--- src/rtl/adder_arb_pkg.sv ---
// Shared defaults and types for the adder arbiter slice.
package adder_arb_pkg;
  localparam int DEF_N_REQ   = 4;
  localparam int DEF_DW      = 10;
  localparam int DEF_MAX_OUT = 4;
  localparam int TAG_W       = $clog2(DEF_N_REQ);

  typedef logic [DEF_DW:0] result_t;
endpackage

--- src/rtl/adder_tag_fifo.sv ---
// In-order tag FIFO remembering which requester owns each in-flight add.
module adder_tag_fifo #(
  parameter int DEPTH = 4,
  parameter int W     = 2
) (
  input  logic                       clk,
  input  logic                       rst,
  input  logic                       push,
  input  logic                       pop,
  input  logic [W-1:0]               din,
  output logic [W-1:0]               head,
  output logic                       empty,
  output logic                       full,
  output logic [$clog2(DEPTH):0]     count
);
  localparam int AW = $clog2(DEPTH);
  localparam logic [AW:0] FULL_CNT = (AW+1)'(DEPTH);

  logic [W-1:0]  mem [DEPTH];
  logic [AW-1:0] wr_ptr, rd_ptr;
  logic          push_ok, pop_ok;

  assign empty   = (count == '0);
  assign full    = (count == FULL_CNT);
  assign push_ok = push & ~full;
  assign pop_ok  = pop & ~empty;
  assign head    = mem[rd_ptr];

  always_ff @(posedge clk) begin
    if (push_ok) mem[wr_ptr] <= din;
  end

  always_ff @(posedge clk or posedge rst) begin
    if (rst) begin
      wr_ptr <= '0;
      rd_ptr <= '0;
      count  <= '0;
    end else begin
      if (push_ok) wr_ptr <= wr_ptr + 1'b1;
      if (pop_ok)  rd_ptr <= rd_ptr + 1'b1;
      case ({push_ok, pop_ok})
        2'b10:   count <= count + 1'b1;
        2'b01:   count <= count - 1'b1;
        default: count <= count;
      endcase
    end
  end
endmodule

--- src/rtl/adder_arbiter.sv ---
// Round-robin sharing of one enabled adder; results are routed back to
// the issuing requester through an in-order tag FIFO.
module adder_arbiter
  import adder_arb_pkg::*;
#(
  parameter int N_REQ   = DEF_N_REQ,
  parameter int DW      = DEF_DW,
  parameter int MAX_OUT = DEF_MAX_OUT
) (
  input  logic                  i_clk,
  input  logic                  i_rst,
  input  logic [N_REQ-1:0]      i_req,
  input  logic [N_REQ*DW-1:0]   i_a,
  input  logic [N_REQ*DW-1:0]   i_b,
  input  logic [N_REQ-1:0]      i_cin,
  output logic [N_REQ-1:0]      o_gnt,
  output logic [N_REQ-1:0]      o_rsp_valid,
  output logic [DW:0]           o_rsp_result,
  output logic                  o_add_enable,
  output logic [DW-1:0]         o_add_a,
  output logic [DW-1:0]         o_add_b,
  output logic                  o_add_cin,
  input  logic                  i_add_valid,
  input  logic [DW:0]           i_add_result,
  output logic                  o_busy,
  output logic                  o_err
);
  localparam int TW = $clog2(N_REQ);
  localparam int CW = $clog2(MAX_OUT) + 1;

  logic [TW-1:0] rr_ptr, win_idx, idx, head;
  logic          found, transfer, pop;
  logic          fifo_empty, fifo_full;
  logic [CW-1:0] out_cnt;

  // Scan from rr_ptr upward with wrap; first active request wins.
  always_comb begin
    found   = 1'b0;
    win_idx = '0;
    idx     = '0;
    for (int i = 0; i < N_REQ; i++) begin
      idx = TW'((int'(rr_ptr) + i) % N_REQ);
      if (!found && i_req[idx]) begin
        found   = 1'b1;
        win_idx = idx;
      end
    end
  end

  always_comb begin
    o_gnt = '0;
    if (found && !fifo_full) o_gnt[win_idx] = 1'b1;
  end

  assign transfer = found & ~fifo_full;
  assign pop      = i_add_valid & ~fifo_empty;
  assign o_busy   = (out_cnt != '0);

  always_ff @(posedge i_clk or posedge i_rst) begin
    if (i_rst) begin
      rr_ptr       <= '0;
      o_add_enable <= 1'b0;
      o_add_a      <= '0;
      o_add_b      <= '0;
      o_add_cin    <= 1'b0;
    end else begin
      o_add_enable <= transfer;
      if (transfer) begin
        rr_ptr    <= (win_idx == TW'(N_REQ - 1)) ? '0 : win_idx + 1'b1;
        o_add_a   <= i_a[win_idx*DW +: DW];
        o_add_b   <= i_b[win_idx*DW +: DW];
        o_add_cin <= i_cin[win_idx];
      end
    end
  end

  // A valid with nothing in flight is unowned: flag it, never route it.
  always_ff @(posedge i_clk or posedge i_rst) begin
    if (i_rst) begin
      o_rsp_valid  <= '0;
      o_rsp_result <= '0;
      o_err        <= 1'b0;
    end else begin
      o_rsp_valid <= '0;
      if (i_add_valid) begin
        if (!fifo_empty) begin
          o_rsp_valid[head] <= 1'b1;
          o_rsp_result      <= i_add_result;
        end else begin
          o_err <= 1'b1;
        end
      end
    end
  end

  adder_tag_fifo #(
    .DEPTH (MAX_OUT),
    .W     (TW)
  ) u_tag_fifo (
    .clk   (i_clk),
    .rst   (i_rst),
    .push  (transfer),
    .pop   (pop),
    .din   (win_idx),
    .head  (head),
    .empty (fifo_empty),
    .full  (fifo_full),
    .count (out_cnt)
  );
endmodule

--- config.mk ---
export PLATFORM = ihp-sg13g2
export DESIGN_NAME = adder_arbiter
export DESIGN_NICKNAME = d
export VERILOG_FILES = /design/src/rtl/adder_arb_pkg.sv /design/src/rtl/adder_tag_fifo.sv /design/src/rtl/adder_arbiter.sv
export SDC_FILE = /design/constraint.sdc
export NUM_CORES = 1
export LEC_CHECK = 0
export BUFFER_PORTS_ARGS = -buffer_cell sg13g2_buf_4
export CELL_PAD_IN_SITES_DETAIL_PLACEMENT = 1
export CELL_PAD_IN_SITES_GLOBAL_PLACEMENT = 1
export CORE_MARGIN = 35
export CORE_UTILIZATION = 25
export DETAILED_ROUTE_END_ITERATION = 8
export GPL_ROUTABILITY_DRIVEN = 0
export GPL_TIMING_DRIVEN = 0
export HOLD_SLACK_MARGIN = 0.15
export PLACE_DENSITY = 0.58
export SYNTH_ARGS = -nofsm -noshare
export SYNTH_HDL_FRONTEND = slang
export SYNTH_SLANG_ARGS = --single-unit
--- constraint.sdc ---
create_clock -name i_clk -period 1.3 [get_ports i_clk]
set_input_delay 0.065 -clock i_clk [delete_from_list [all_inputs] [get_ports i_clk]]
set_output_delay 0.065 -clock i_clk [all_outputs]
set_load 0.02 [all_outputs]
Yosys cells after proc, flatten, opt, wreduce, memory -nomap -nowiden --
Memory sizes are Yosys's and may differ from the RTL's. Cells that the tools add are included. W data, S select, Z words.
Word-level totals: memory bits (writable) 8, memories 1, input bits 102, register bits 47
Memories:
- u_tag_fifo.mem | words 4, width 2, read ports 1, clocked after Yosys merged registers in 0, write ports 1, line adder_tag_fifo.sv:19 | logic [W-1:0] mem [DEPTH];
Cells by class: $mul 1, shifts and indexed selects 2, bitwise operators 6, add/subtract/negate cells 8, multiplexer cells 29, equality and inequality tests 4, $lt $le $gt $ge 8, reduce and logical (&&, ||, !) cells 15
Operator list (count):
- $shiftx A40 B7 Y10 | 2
- $lt A2 B3 Y1 const B | 6
- $mux W1 | 13
- $mux W4 | 3
- $bmux W1 S2 | 5
- $mux W2 | 5
- $add A2 B1 Y2 const B | 4
- $logic_and A1 B1 Y1 | 6
- $pmux W3 S2 | 1
- $mul A2 B3 Y5 const B | 1
- $add A2 B2 Y2 const B | 2
- $and A1 B1 Y1 | 4
- $demux W1 S2 | 2
- $eq A2 B2 Y1 const B | 2
- $ge A2 B1 Y1 const B | 2
- $logic_not A1 Y1 | 4
- $reduce_and A2 Y1 | 2
- $add A3 B1 Y3 const B | 1
- $eq A3 B3 Y1 const B | 1
- $logic_not A3 Y1 | 1
- $reduce_bool A3 Y1 | 1
- $sub A3 B1 Y3 const B | 1
- $eq A2 B1 Y1 const B | 1
- $not A1 Y1 | 2
- $reduce_bool A2 Y1 | 1

Logic depth before layout (Yosys ltp) --
Gate-level depths: netlist of run 1.
depth after elaboration 17, gate-level depth with buffers 7, mapped depth without buffers 6

Cells and area by module --
From an unflattened synthesis of run 1, not the netlist that was laid out.
Second synthesis, totals: cells, all modules 341, area total of the unflattened synthesis 5700.3 µm²
Modules (own cells, without submodules):
- adder_arbiter | seq. area each 1959.6 µm², times used 1, area an instance 4330.4 µm², cells an instance 275
- adder_tag_fifo | seq. area each 734.8 µm², times used 1, area an instance 1369.9 µm², cells an instance 66

Worst setup path before layout of run 1 --
Ideal clock, no wire load.
kind register to register, start register rr_ptr[1], end register o_add_a[4], required time 1178 ps, cell stages (with the launch flop) 8, setup time 122 ps, arrival time 1014 ps, slack 164 ps, buffers on the path 2, cell sequence dfrbpq_1 > a21oi_2 > o21ai_1 > a21o_2 > buf_8 > buf_16 > mux4_1 > mux2_1
Between the ends: longest elaborated chain between the ends 14
Ends and longest elaborated chain:
- from (decl) | line adder_arbiter.sv:31 | logic [TW-1:0] rr_ptr, win_idx, idx, head;
- from (signal assigned) | line adder_arbiter.sv:69 | rr_ptr <= (win_idx == TW'(N_REQ - 1)) ? '0 : win_idx + 1'b1;
- branches (longest 14 deep; another with $mul A2 B3 Y5)
- to (signal assigned) | line adder_arbiter.sv:70 | o_add_a <= i_a[win_idx*DW +: DW];
- to (decl) | line adder_arbiter.sv:20 | output logic [DW-1:0] o_add_a,
Several ways; the timed one is not identified. The select of a mux whose other input is x is not followed. A chain may end at the register's enable or synchronous reset.

Worst setup path in the final report of run 1 --
Same ends and word-level chain as after synthesis.

==> results.json, run 1 <==
{
  "outcome": "completed",
  "wl_metal2_um": 9030,
  "hpwl_um": 14200,
  "netlist_area_sq_um": 5130,
  "fin_crit_ns": 1.25,
  "syn_avg_cell_area_sq_um": 26.3,
  "start_util_pct": 25.6,
  "dominantRegCellSynth": "dfrbpq_1",
  "clk_pin_slew_ns": 0.03,
  "holdCritPathClass": "primary input to flop",
  "hold_viol": 0,
  "tightest_slew_ns": 0.261,
  "fillers": 1284,
  "first_iter_violations": 57,
  "timing.fmax_mhz": 802,
  "drv_fanout": 0,
  "reg2reg_to": "o_add_a[4]",
  "cp-end-kind": "flop",
  "critPathMaxFanout": 4,
  "p_comb_share_pct": 44.7,
  "die_x_um": 213,
  "htreeDepth": 3,
  "rrSetupSlack_ns": 0.05,
  "vias_per_cell": 5.45,
  "grt.total_usage_pct": 4.82,
  "seq_area_frac_synth_pct": 52.5,
  "r2r_start": "rr_ptr[1]",
  "seqPwrFrac_pct": 44.1,
  "finalClockSkew_ns": 0.00227,
  "cpMaxStageDelayCell": "mux4_1",
  "cellLeakagePower_nw": 796,
  "power_density_nw_per_um2": 1020,
  "first_pass_iters": 2,
  "synth_most_common_cell": "dfrbpq_1",
  "grt_overflow": 0,
  "cpPeakStageDelay_ns": 0.22,
  "first_global_vias": 2547,
  "syn_to_final_growth_pct": 58.5,
  "crit_path_start_kind": "flop",
  "die_h_um": 213,
  "p_int_w": 0.00613,
  "antenna_cells": 0,
  "io_pins": 145,
  "design.die.area_sq_um": 45500,
  "yosysTopAreaCell": "dfrbpq_1",
  "final_antenna_net_count": 0,
  "grt_pass1_wl_um": 22900,
  "finalInstanceArea_sq_um": 8130,
  "drive_above_1_share_pct": 48.1,
  "clk_latency_ns": 0.17,
  "critPathLaunch": "rr_ptr[1]",
  "taps": 0,
  "critPathKind": "flop to flop",
  "cts.sinks": 55,
  "grt_max_degree": 9,
  "numPortBuffers": 144,
  "crit_chain": "a21oi_2 -> o21ai_1 -> a21o_2 -> buf_8 -> buf_16 -> buf_4 -> mux4_1 -> mux2_1",
  "peakVddDrop_v": 0.0115,
  "drc_errors": 0,
  "ys_warn_count": 1,
  "relSlewSlack_pct": 89.6,
  "swShare_pct": 26.2,
  "drv_slew": 0,
  "ctsLongestPathBuffers": 2,
  "cp_data_required_time_ns": 1.36,
  "coreArea_sq_um": 20000,
  "setup_viol": 0,
  "ys_types": 27,
  "metal3_length_um": 7550,
  "rows": 37,
  "cts_buffers": 9,
  "synthCells": 195,
  "fin_cells": 393,
  "num-nets-final": 496,
  "wirelength_um": 16600,
  "synth_top_area_share_pct": 52.5,
  "vias": 2142,
  "max_cap_viol_count": 0,
  "cp-endpoint": "o_add_a[4]",
  "setup-tns-final_ns": 0,
  "clockPowerShare_pct": 11.2,
  "reg2reg_depth": 8,
  "arrival_ns": 1.31,
  "clock_tree.root_cell": "buf_8",
  "dpl.cell_count": 363,
  "grt_antenna_before_repair": 0,
  "post-route-period-util_pct": 96.0,
  "rsz0062_at_grt": "false",
  "metal4_length_um": 0,
  "power_switching_w": 0.00217,
  "ys_top_cells_by_count": "dfrbpq_1 (55), mux2_1 (39), mux4_1 (23)",
  "wl_per_cell_um": 42.2,
  "ys_top_cells_by_area": "dfrbpq_1 (53%), mux4_1 (17%), mux2_1 (14%)",
  "final_core_util_pct": 40.6,
  "placed_area_sq_um": 7390,
  "cts_tree": "done",
  "ys_ff_latch": 55
}
-- cells by family (layout without fill, tap and decap cells) --
kind of cell	Yosys count	after routing	synth area share, %
AOI/OAI and AO/OA	18	18	3.93
xor gates and xnor gates	7	7	1.98
buffers and inverters	22	213	5.38
DFF	55	55	52.5
muxes	62	62	30.9
other	1	8	0.141
and+or+nand+nor	30	30	5.16
-- per-stage QoR --
step / worst slack, ns / total power (W) / hold WS [ns]
floorplan: 0.164 / 0.00567 / 0.190
global placement: -0.292 / 0.00697 / 0.263
detailed placement: -0.626 / 0.00710 / 0.264
CTS: -0.00584 / 0.00840 / 0.229
global route: 0.000618 / 0.00873 / 0.230
finish: 0.0524 / 0.00830 / 0.242
-- worst min path at each step --
stage	startpoint	end	slack, ns	depth (start not counted)
global placement	i_add_result[4]	o_rsp_result[4]	0.26	2
floorplan	i_add_valid	o_err	0.19	1
finish	i_b[8]	o_add_b[8]	0.24	3
global route	i_b[8]	o_add_b[8]	0.23	3
CTS	i_b[8]	o_add_b[8]	0.23	3
detailed placement	i_add_result[9]	o_rsp_result[9]	0.26	2
-- sequential cells by signal (all words and copies together), names as in the netlist, 3 cells and up --
register          cells
o_add_a              10
o_add_b              10
o_rsp_result         11
o_rsp_valid           4
u_tag_fifo.count      3
u_tag_fifo.mem        8
-- power groups by stage --
stage,combinational [W],sequential (W),clock [W]
detailed placement,0.00342,0.00368,0
CTS,0.00376,0.00368,0.000969
global placement,0.00329,0.00368,0
global route,0.00397,0.00374,0.00102
floorplan,0.00179,0.00388,0
finish,0.00371,0.00366,0.000928
-- cells in the final DEF, fill, tap and decap left out, types with 8 or more instances in the layout --
cell,n
buf_4,144
dfrbpq_1,53
mux2_1,39
mux4_1,23
buf_8,17
buf_1,15
dlygate4sd3_1,12
inv_1,8
nand2_1,8
tiehi,8
-- layer usage --
layer   track usage [%]  share of wire [%]  up-vias
Metal5                0                  0        -
Metal3             8.04                 46        0
Metal2             11.6                 54      958
Metal1                -                  -     1184
Metal4                0                  0        0
-- critical path, delay by kind of cell, from the launching register on --
| kind | cells | cell delay [ns] |
|---|---|---|
| compound gates | 3 | 0.37 |
| mux | 2 | 0.33 |
| buf+inv | 3 | 0.22 |
| flops | 1 | 0.21 |
-- final cells by class --
class	instances	area, sq um	area share (%)
Buffer	10	243	2.99
Clock buffer	9	212	2.61
Clock inverter	1	5.44	0.0670
Inverter	12	96.2	1.18
Multi-Input combinational cell	117	2180	26.9
Sequential cell	55	2700	33.2
Tie cell	8	58.1	0.714
Timing Repair Buffer	181	2630	32.4
-- what timing repair did --
item,CTS,global route
endpoints found under the setup margin,40,21
gates cloned,0,0
setup buffers,4,5
hold buffers,12,0
pin swaps,7,7
hold endpoints to repair,12,0
resized for setup,33,9
Power figures use the tool's default switching activity.
==> inputs of run 2 (changes only) <==
--- a/config.mk
+++ b/config.mk
@@ -14,7 +14,8 @@
 export GPL_ROUTABILITY_DRIVEN = 0
 export GPL_TIMING_DRIVEN = 0
 export HOLD_SLACK_MARGIN = 0.15
-export PLACE_DENSITY = 0.58
+export PLACE_DENSITY = 0.59
 export SYNTH_ARGS = -nofsm -noshare
 export SYNTH_HDL_FRONTEND = slang
+export SYNTH_HIERARCHICAL = 1
 export SYNTH_SLANG_ARGS = --single-unit
==> run 2 against run 1 <==
Net effect: core utilization up 3.3 points; clock skew up 0.0035 ns; setup slack worse by 0.031 ns; global-route usage up 1.0 points; sequential share of layout area down 5.5 points; routed wire length up 33%; die area up 7.4%; synthesized cell count up 75%; clock power up 2%; critical path depth up 1; sequential power about the same.
==> results.json, run 2 <==
{
  "p_comb_share_pct": 48.3,
  "die_h_um": 221,
  "synth_top_area_share_pct": 47.3,
  "power_switching_w": 0.00266,
  "first_global_vias": 3863,
  "grt_overflow": 0,
  "critPathKind": "flop to output pin",
  "power_density_nw_per_um2": 915,
  "arrival_ns": 1.21,
  "netlist_area_sq_um": 5700,
  "synth_most_common_cell": "dfrbpq_1",
  "htreeDepth": 3,
  "timing.fmax_mhz": 782,
  "clk_latency_ns": 0.18,
  "ys_types": 33,
  "wl_metal2_um": 11300,
  "final_core_util_pct": 44.0,
  "ys_top_cells_by_count": "dfrbpq_1 (55), inv_1 (42), a21oi_1 (34)",
  "finalWorstSetupSlack_ns": 0.0215,
  "syn_avg_cell_area_sq_um": 16.7,
  "design.die.area_sq_um": 48800,
  "metal4_length_um": 285,
  "top_register": "o_rsp_result",
  "cpPeakStageDelay_ns": 0.19,
  "yosysTopAreaCell": "dfrbpq_1",
  "cts_buffers": 9,
  "hpwl_um": 17700,
  "drv_slew": 0,
  "seqPwrFrac_pct": 41.1,
  "clockPowerShare_pct": 10.6,
  "final_common_cell": "buf_4",
  "seq_area_frac_synth_pct": 47.3,
  "start_util_pct": 25.7,
  "syn_to_final_growth_pct": 71.4,
  "clock_tree.root_cell": "buf_8",
  "rows": 39,
  "grt_antenna_before_repair": 0,
  "holdWs_ns": 0.158,
  "coreArea_sq_um": 22200,
  "tightest_slew_ns": 0.282,
  "wl_per_cell_um": 36.3,
  "holdCritPathClass": "primary input to flop",
  "fillers": 1512,
  "cts.sinks": 55,
  "final_antenna_net_count": 0,
  "wirelength_um": 22000,
  "reg_top3": "o_rsp_result x11, o_add_a x10, o_add_b x10",
  "post-route-period-util_pct": 98.3,
  "dominantRegCellSynth": "dfrbpq_1",
  "clk_pin_slew_ns": 0.04,
  "max_cap_viol_count": 0,
  "first_pass_iters": 4,
  "drv_fanout": 0,
  "rsz0062_at_grt": "true",
  "grt.total_usage_pct": 5.85,
  "peakVddDrop_v": 0.0135,
  "crit_chain": "buf_8 -> nor2_2 -> and2_2 -> a21o_2 -> buf_8 -> buf_16 -> buf_16 -> nor3_2 -> buf_8",
  "placed_area_sq_um": 8080,
  "outcome": "completed",
  "cp_data_required_time_ns": 1.24,
  "metal3_length_um": 10400,
  "cellLeakagePower_nw": 823,
  "drive_above_1_share_pct": 37.5,
  "ys_warn_count": 4,
  "vias_per_cell": 5.59,
  "cp-end-kind": "output pin",
  "crit_top_cell": "buf_8",
  "cts_tree": "done",
  "mostFrequentLayoutCells": "buf_4 (145), dfrbpq_1 (51), buf_1 (43)",
  "cp_top_family": "buffers and inverters",
  "grt_max_degree": 9,
  "fin_crit_ns": 1.28,
  "num-nets-final": 708,
  "drc_errors": 0,
  "ys_top_cells_by_area": "dfrbpq_1 (47%), mux2_1 (8.9%), a21oi_1 (5.4%)",
  "antenna_cells": 0,
  "grt_pass1_wl_um": 31100,
  "io_pins": 145,
  "crit_path_start_kind": "flop",
  "relSlewSlack_pct": 88.7,
  "vias": 3383,
  "pre_cts_ws_ns": -0.487,
  "die_x_um": 221,
  "numPortBuffers": 144,
  "setup_viol": 0,
  "hold_viol": 0,
  "p_int_w": 0.00628,
  "synthCells": 341,
  "cp_num_buf_inv": 5,
  "swShare_pct": 29.7,
  "ctsLongestPathBuffers": 2,
  "cpMaxStageDelayCell": "dfrbpq_2",
  "finalInstanceArea_sq_um": 9770,
  "critPathMaxFanout": 6,
  "ys_ff_latch": 55,
  "finalClockSkew_ns": 0.00573,
  "largest_reg_flops": 11,
  "taps": 0,
  "first_iter_violations": 152
}
run 2: cell families (layout without fill, tap and decap cells):
kind of cell | Yosys count | in the layout | share of synthesized area [%]
XOR/XNOR | 5 | 5 | 1.27
buffers and inverters | 64 | 321 | 7.73
AND/OR/NAND/NOR | 81 | 81 | 13.6
flip-flops | 55 | 55 | 47.3
other | 1 | 8 | 0.127
multiplexers | 30 | 30 | 10.2
AO/OA/AOI/OAI | 105 | 105 | 19.7
run 2: repair_timing:
item / 4_1_cts / 5_1_grt
setup endpoints to repair: 49 / 35
setup buffers: 19 / 22
pin swaps: 15 / 23
endpoints found under the hold margin: 29 / 0
gates resized for setup: 80 / 26
hold buffers: 35 / 0
run 2: tightest hold or removal path: stages:
cell	delay (ns)
buf_4	0.06
a221oi_1	0.07
a22oi_1	0.07
run 2: layout make-up:
type | count | area [sq um] | share of cell area [%]
inverters | 43 | 265 | 2.71
plain buffers | 19 | 341 | 3.49
flip-flops and latches | 55 | 2700 | 27.7
repair buffers | 249 | 3560 | 36.5
clock buffers | 9 | 212 | 2.17
tie cells | 8 | 58.1 | 0.594
multi-input cells | 221 | 2620 | 26.9
clock inverters | 1 | 5.44 | 0.0557
run 2: metrics by stage:
step                TNS [ns]  total power [W]  std cells
floorplan                  0          0.00560        348
global placement       -8.65          0.00703        492
detailed placement    -14.83          0.00722        523
CTS                   -0.427          0.00882        585
global route          -0.331          0.00948        605
finish                     0          0.00894        605
run 2: layer usage:
layer	track usage (%)	share of wire (%)	vias to the layer above
Metal4	0.0979	1.3	2
Metal1	-	-	1768
Metal2	13.6	51	1576
Metal5	0	0.014	-
Metal3	10.0	47	37
run 2: final timing paths:
check | start | to | slack [ns] | depth (start not counted)
setup / recovery | u_tag_fifo/count[0] | o_gnt[3] | 0.02 | 9
setup reg to reg | u_tag_fifo/count[0] | o_add_b[0] | 0.05 | 9
min in group asynchronous | i_rst | u_tag_fifo/count[2] | 0.28 | 2
max in group asynchronous | i_rst | rr_ptr[1] | 0.40 | 5
hold reg to reg | o_err | o_err | 0.29 | 1
hold / removal | i_a[34] | o_add_a[4] | 0.16 | 3
run 2: power by group through the flow:
stage	registers [W]	clock network [W]	logic, W
3_3_place_gp	0.00372	0	0.00331
4_1_cts	0.00367	0.000980	0.00417
5_1_grt	0.00374	0.00104	0.00470
6_report	0.00368	0.000946	0.00432
3_5_place_dp	0.00368	0	0.00354
2_1_floorplan	0.00393	0	0.00167
==> inputs of run 3 (changes only) <==
--- a/config.mk
+++ b/config.mk
@@ -15,6 +15,7 @@
 export GPL_TIMING_DRIVEN = 0
 export HOLD_SLACK_MARGIN = 0.15
 export PLACE_DENSITY = 0.59
+export RECOVER_POWER = 100
 export SYNTH_ARGS = -nofsm -noshare
 export SYNTH_HDL_FRONTEND = slang
 export SYNTH_HIERARCHICAL = 1
==> run 3 against run 2 <==
Net effect: first-iteration DRC count decreased by 0.66%; cell count unchanged; hold slack got worse by 0.00090 ns; final area decreased by 2.9%; register-to-register slack about the same; largest power group unchanged; setup slack got worse by 0.00060 ns.
==> results.json, run 3 (synthesis gave the netlist of run 2 again) <==
{
  "critPathLaunch": "u_tag_fifo/count[0]",
  "dpl.cell_count": 523,
  "start_util_pct": 25.7,
  "register_area_sq_um": 2700,
  "drv_fanout": 0,
  "tightest_slew_ns": 0.282,
  "mostFrequentLayoutCells": "buf_4 (105), buf_1 (82), dfrbpq_1 (51)",
  "crit_top_cell": "buf_8",
  "wirelength_um": 22000,
  "cp_data_required_time_ns": 1.24,
  "io_pins": 145,
  "setup_viol": 0,
  "grt_overflow": 0,
  "critPathMaxFanout": 6,
  "timing.fmax_mhz": 782,
  "holdCritPathClass": "primary input to flop",
  "cts_tree": "done",
  "crit_path_start_kind": "flop",
  "drc_errors": 0,
  "vias_per_cell": 5.66,
  "wl_per_cell_um": 36.3,
  "setup-tns-final_ns": 0,
  "first_pass_iters": 4,
  "rsz0062_at_grt": "true",
  "cts_buffers": 9,
  "die_x_um": 221,
  "metal4_length_um": 314,
  "coreArea_sq_um": 22200,
  "fin_crit_ns": 1.28,
  "max_cap_viol_count": 0,
  "fin_cells": 605,
  "hpwl_um": 17700,
  "final_antenna_net_count": 0,
  "relSlewSlack_pct": 88.7,
  "antenna_cells": 0,
  "design.die.area_sq_um": 48800,
  "critPathKind": "flop to output pin",
  "clk_latency_ns": 0.18,
  "drv_slew": 0,
  "pre_cts_ws_ns": -0.487,
  "reg_top3": "o_rsp_result x11, o_add_a x10, o_add_b x10",
  "largest_reg_flops": 11,
  "final_common_cell": "buf_4",
  "arrival_ns": 1.21,
  "power_density_nw_per_um2": 907,
  "peakVddDrop_v": 0.0135,
  "hold_viol": 0,
  "grt.total_usage_pct": 5.85,
  "cpMaxStageDelayCell": "dfrbpq_2",
  "metal3_length_um": 10300,
  "numPortBuffers": 144,
  "first_global_vias": 3863,
  "r2r_start": "u_tag_fifo/count[0]",
  "rows": 39,
  "reg2reg_depth": 9,
  "taps": 0,
  "cpPeakStageDelay_ns": 0.19,
  "post-route-period-util_pct": 98.4,
  "syn_to_final_growth_pct": 66.4,
  "clk_pin_slew_ns": 0.04,
  "cp-end-kind": "output pin",
  "first_iter_violations": 151,
  "htreeDepth": 3,
  "wl_metal2_um": 11300,
  "ctsLongestPathBuffers": 2,
  "fillers": 1527,
  "die_h_um": 221,
  "reg2reg_to": "o_add_b[0]",
  "vias": 3423,
  "multi_input_area_sq_um": 2620,
  "clock_tree.root_cell": "buf_8",
  "grt_antenna_before_repair": 0,
  "grt_max_degree": 9,
  "grt_pass1_wl_um": 31100,
  "finalClockSkew_ns": 0.00657,
  "top_register": "o_rsp_result",
  "cts.sinks": 55,
  "drive_above_1_share_pct": 30.9,
  "cellLeakagePower_nw": 833,
  "crit_chain": "buf_8 -> nor2_2 -> and2_2 -> a21o_2 -> buf_8 -> buf_16 -> buf_16 -> nor3_2 -> buf_8",
  "finalWorstSetupSlack_ns": 0.0209,
  "num-nets-final": 708,
  "cp-endpoint": "o_gnt[3]",
  "outcome": "completed",
  "rrSetupSlack_ns": 0.06
}
-- run 3: cell count changes in the layout (fill, tap and decap cells not counted), sizes merged --
cell	delta
dlygate4sd2	+1
buf	-1
-- run 3: worst min-delay path by stage --
stage	start	endpoint	depth (start not counted)
finish	i_a[34]	o_add_a[4]	3
detailed placement	i_add_valid	o_err	2
global route	i_a[35]	o_add_a[5]	3
global placement	i_add_valid	o_err	2
CTS	i_a[35]	o_add_a[5]	3
floorplan	i_add_valid	o_rsp_valid[0]	2
-- run 3: cell type report --
| type | instances | area share [%] |
|---|---|---|
| inverter | 43 | 2.79 |
| multi-input combinational | 221 | 27.7 |
| clock buffer | 9 | 2.24 |
| tie | 8 | 0.612 |
| sequential | 55 | 28.5 |
| clock inverter | 1 | 0.0574 |
| timing repair buffer | 249 | 34.6 |
| buffer | 19 | 3.60 |
-- run 3: worst max-delay path, delay by kind of cell, from the launching register on --
kind	cells	cell delay, ns
buffers and inverters	5	0.43
and+or+nand+nor	3	0.27
DFF	1	0.19
AOI/OAI and AO/OA	1	0.15
-- run 3: report_power, final --
group / total (W) / switching (W) / internal [W]
Clock: 0.000948 / 0.000434 / 0.000513
Sequential: 0.00364 / 0.000276 / 0.00337
Combinational: 0.00401 / 0.00193 / 0.00208
-- run 3: through the flow --
step                instance area, sq um  util, %  power, W  hold WS (ns)
floorplan                           5770        -   0.00560         0.178
global placement                    7860     35.4   0.00703         0.259
detailed placement                  8080     36.4   0.00722         0.259
CTS                                 9460     42.6   0.00882         0.156
global route                        9490     42.7   0.00913         0.160
finish                              9490     42.7   0.00860         0.157
-- run 3: metal layers --
metal   vias to the layer above  share of wire, %  global-route usage, %
Metal1                     1768                 -                      -
Metal2                     1588                51                   13.6
Metal3                       55                47                   10.0
Metal4                       12               1.4                 0.0979
Metal5                        -              0.14                      0
-- run 3: what timing repair did --
item	4_1_cts	5_1_grt
pin swaps	15	23
hold buffers	35	0
setup buffers	19	22
endpoints found under the setup margin	49	35
endpoints found under the hold margin	29	0
resized for setup	80	26
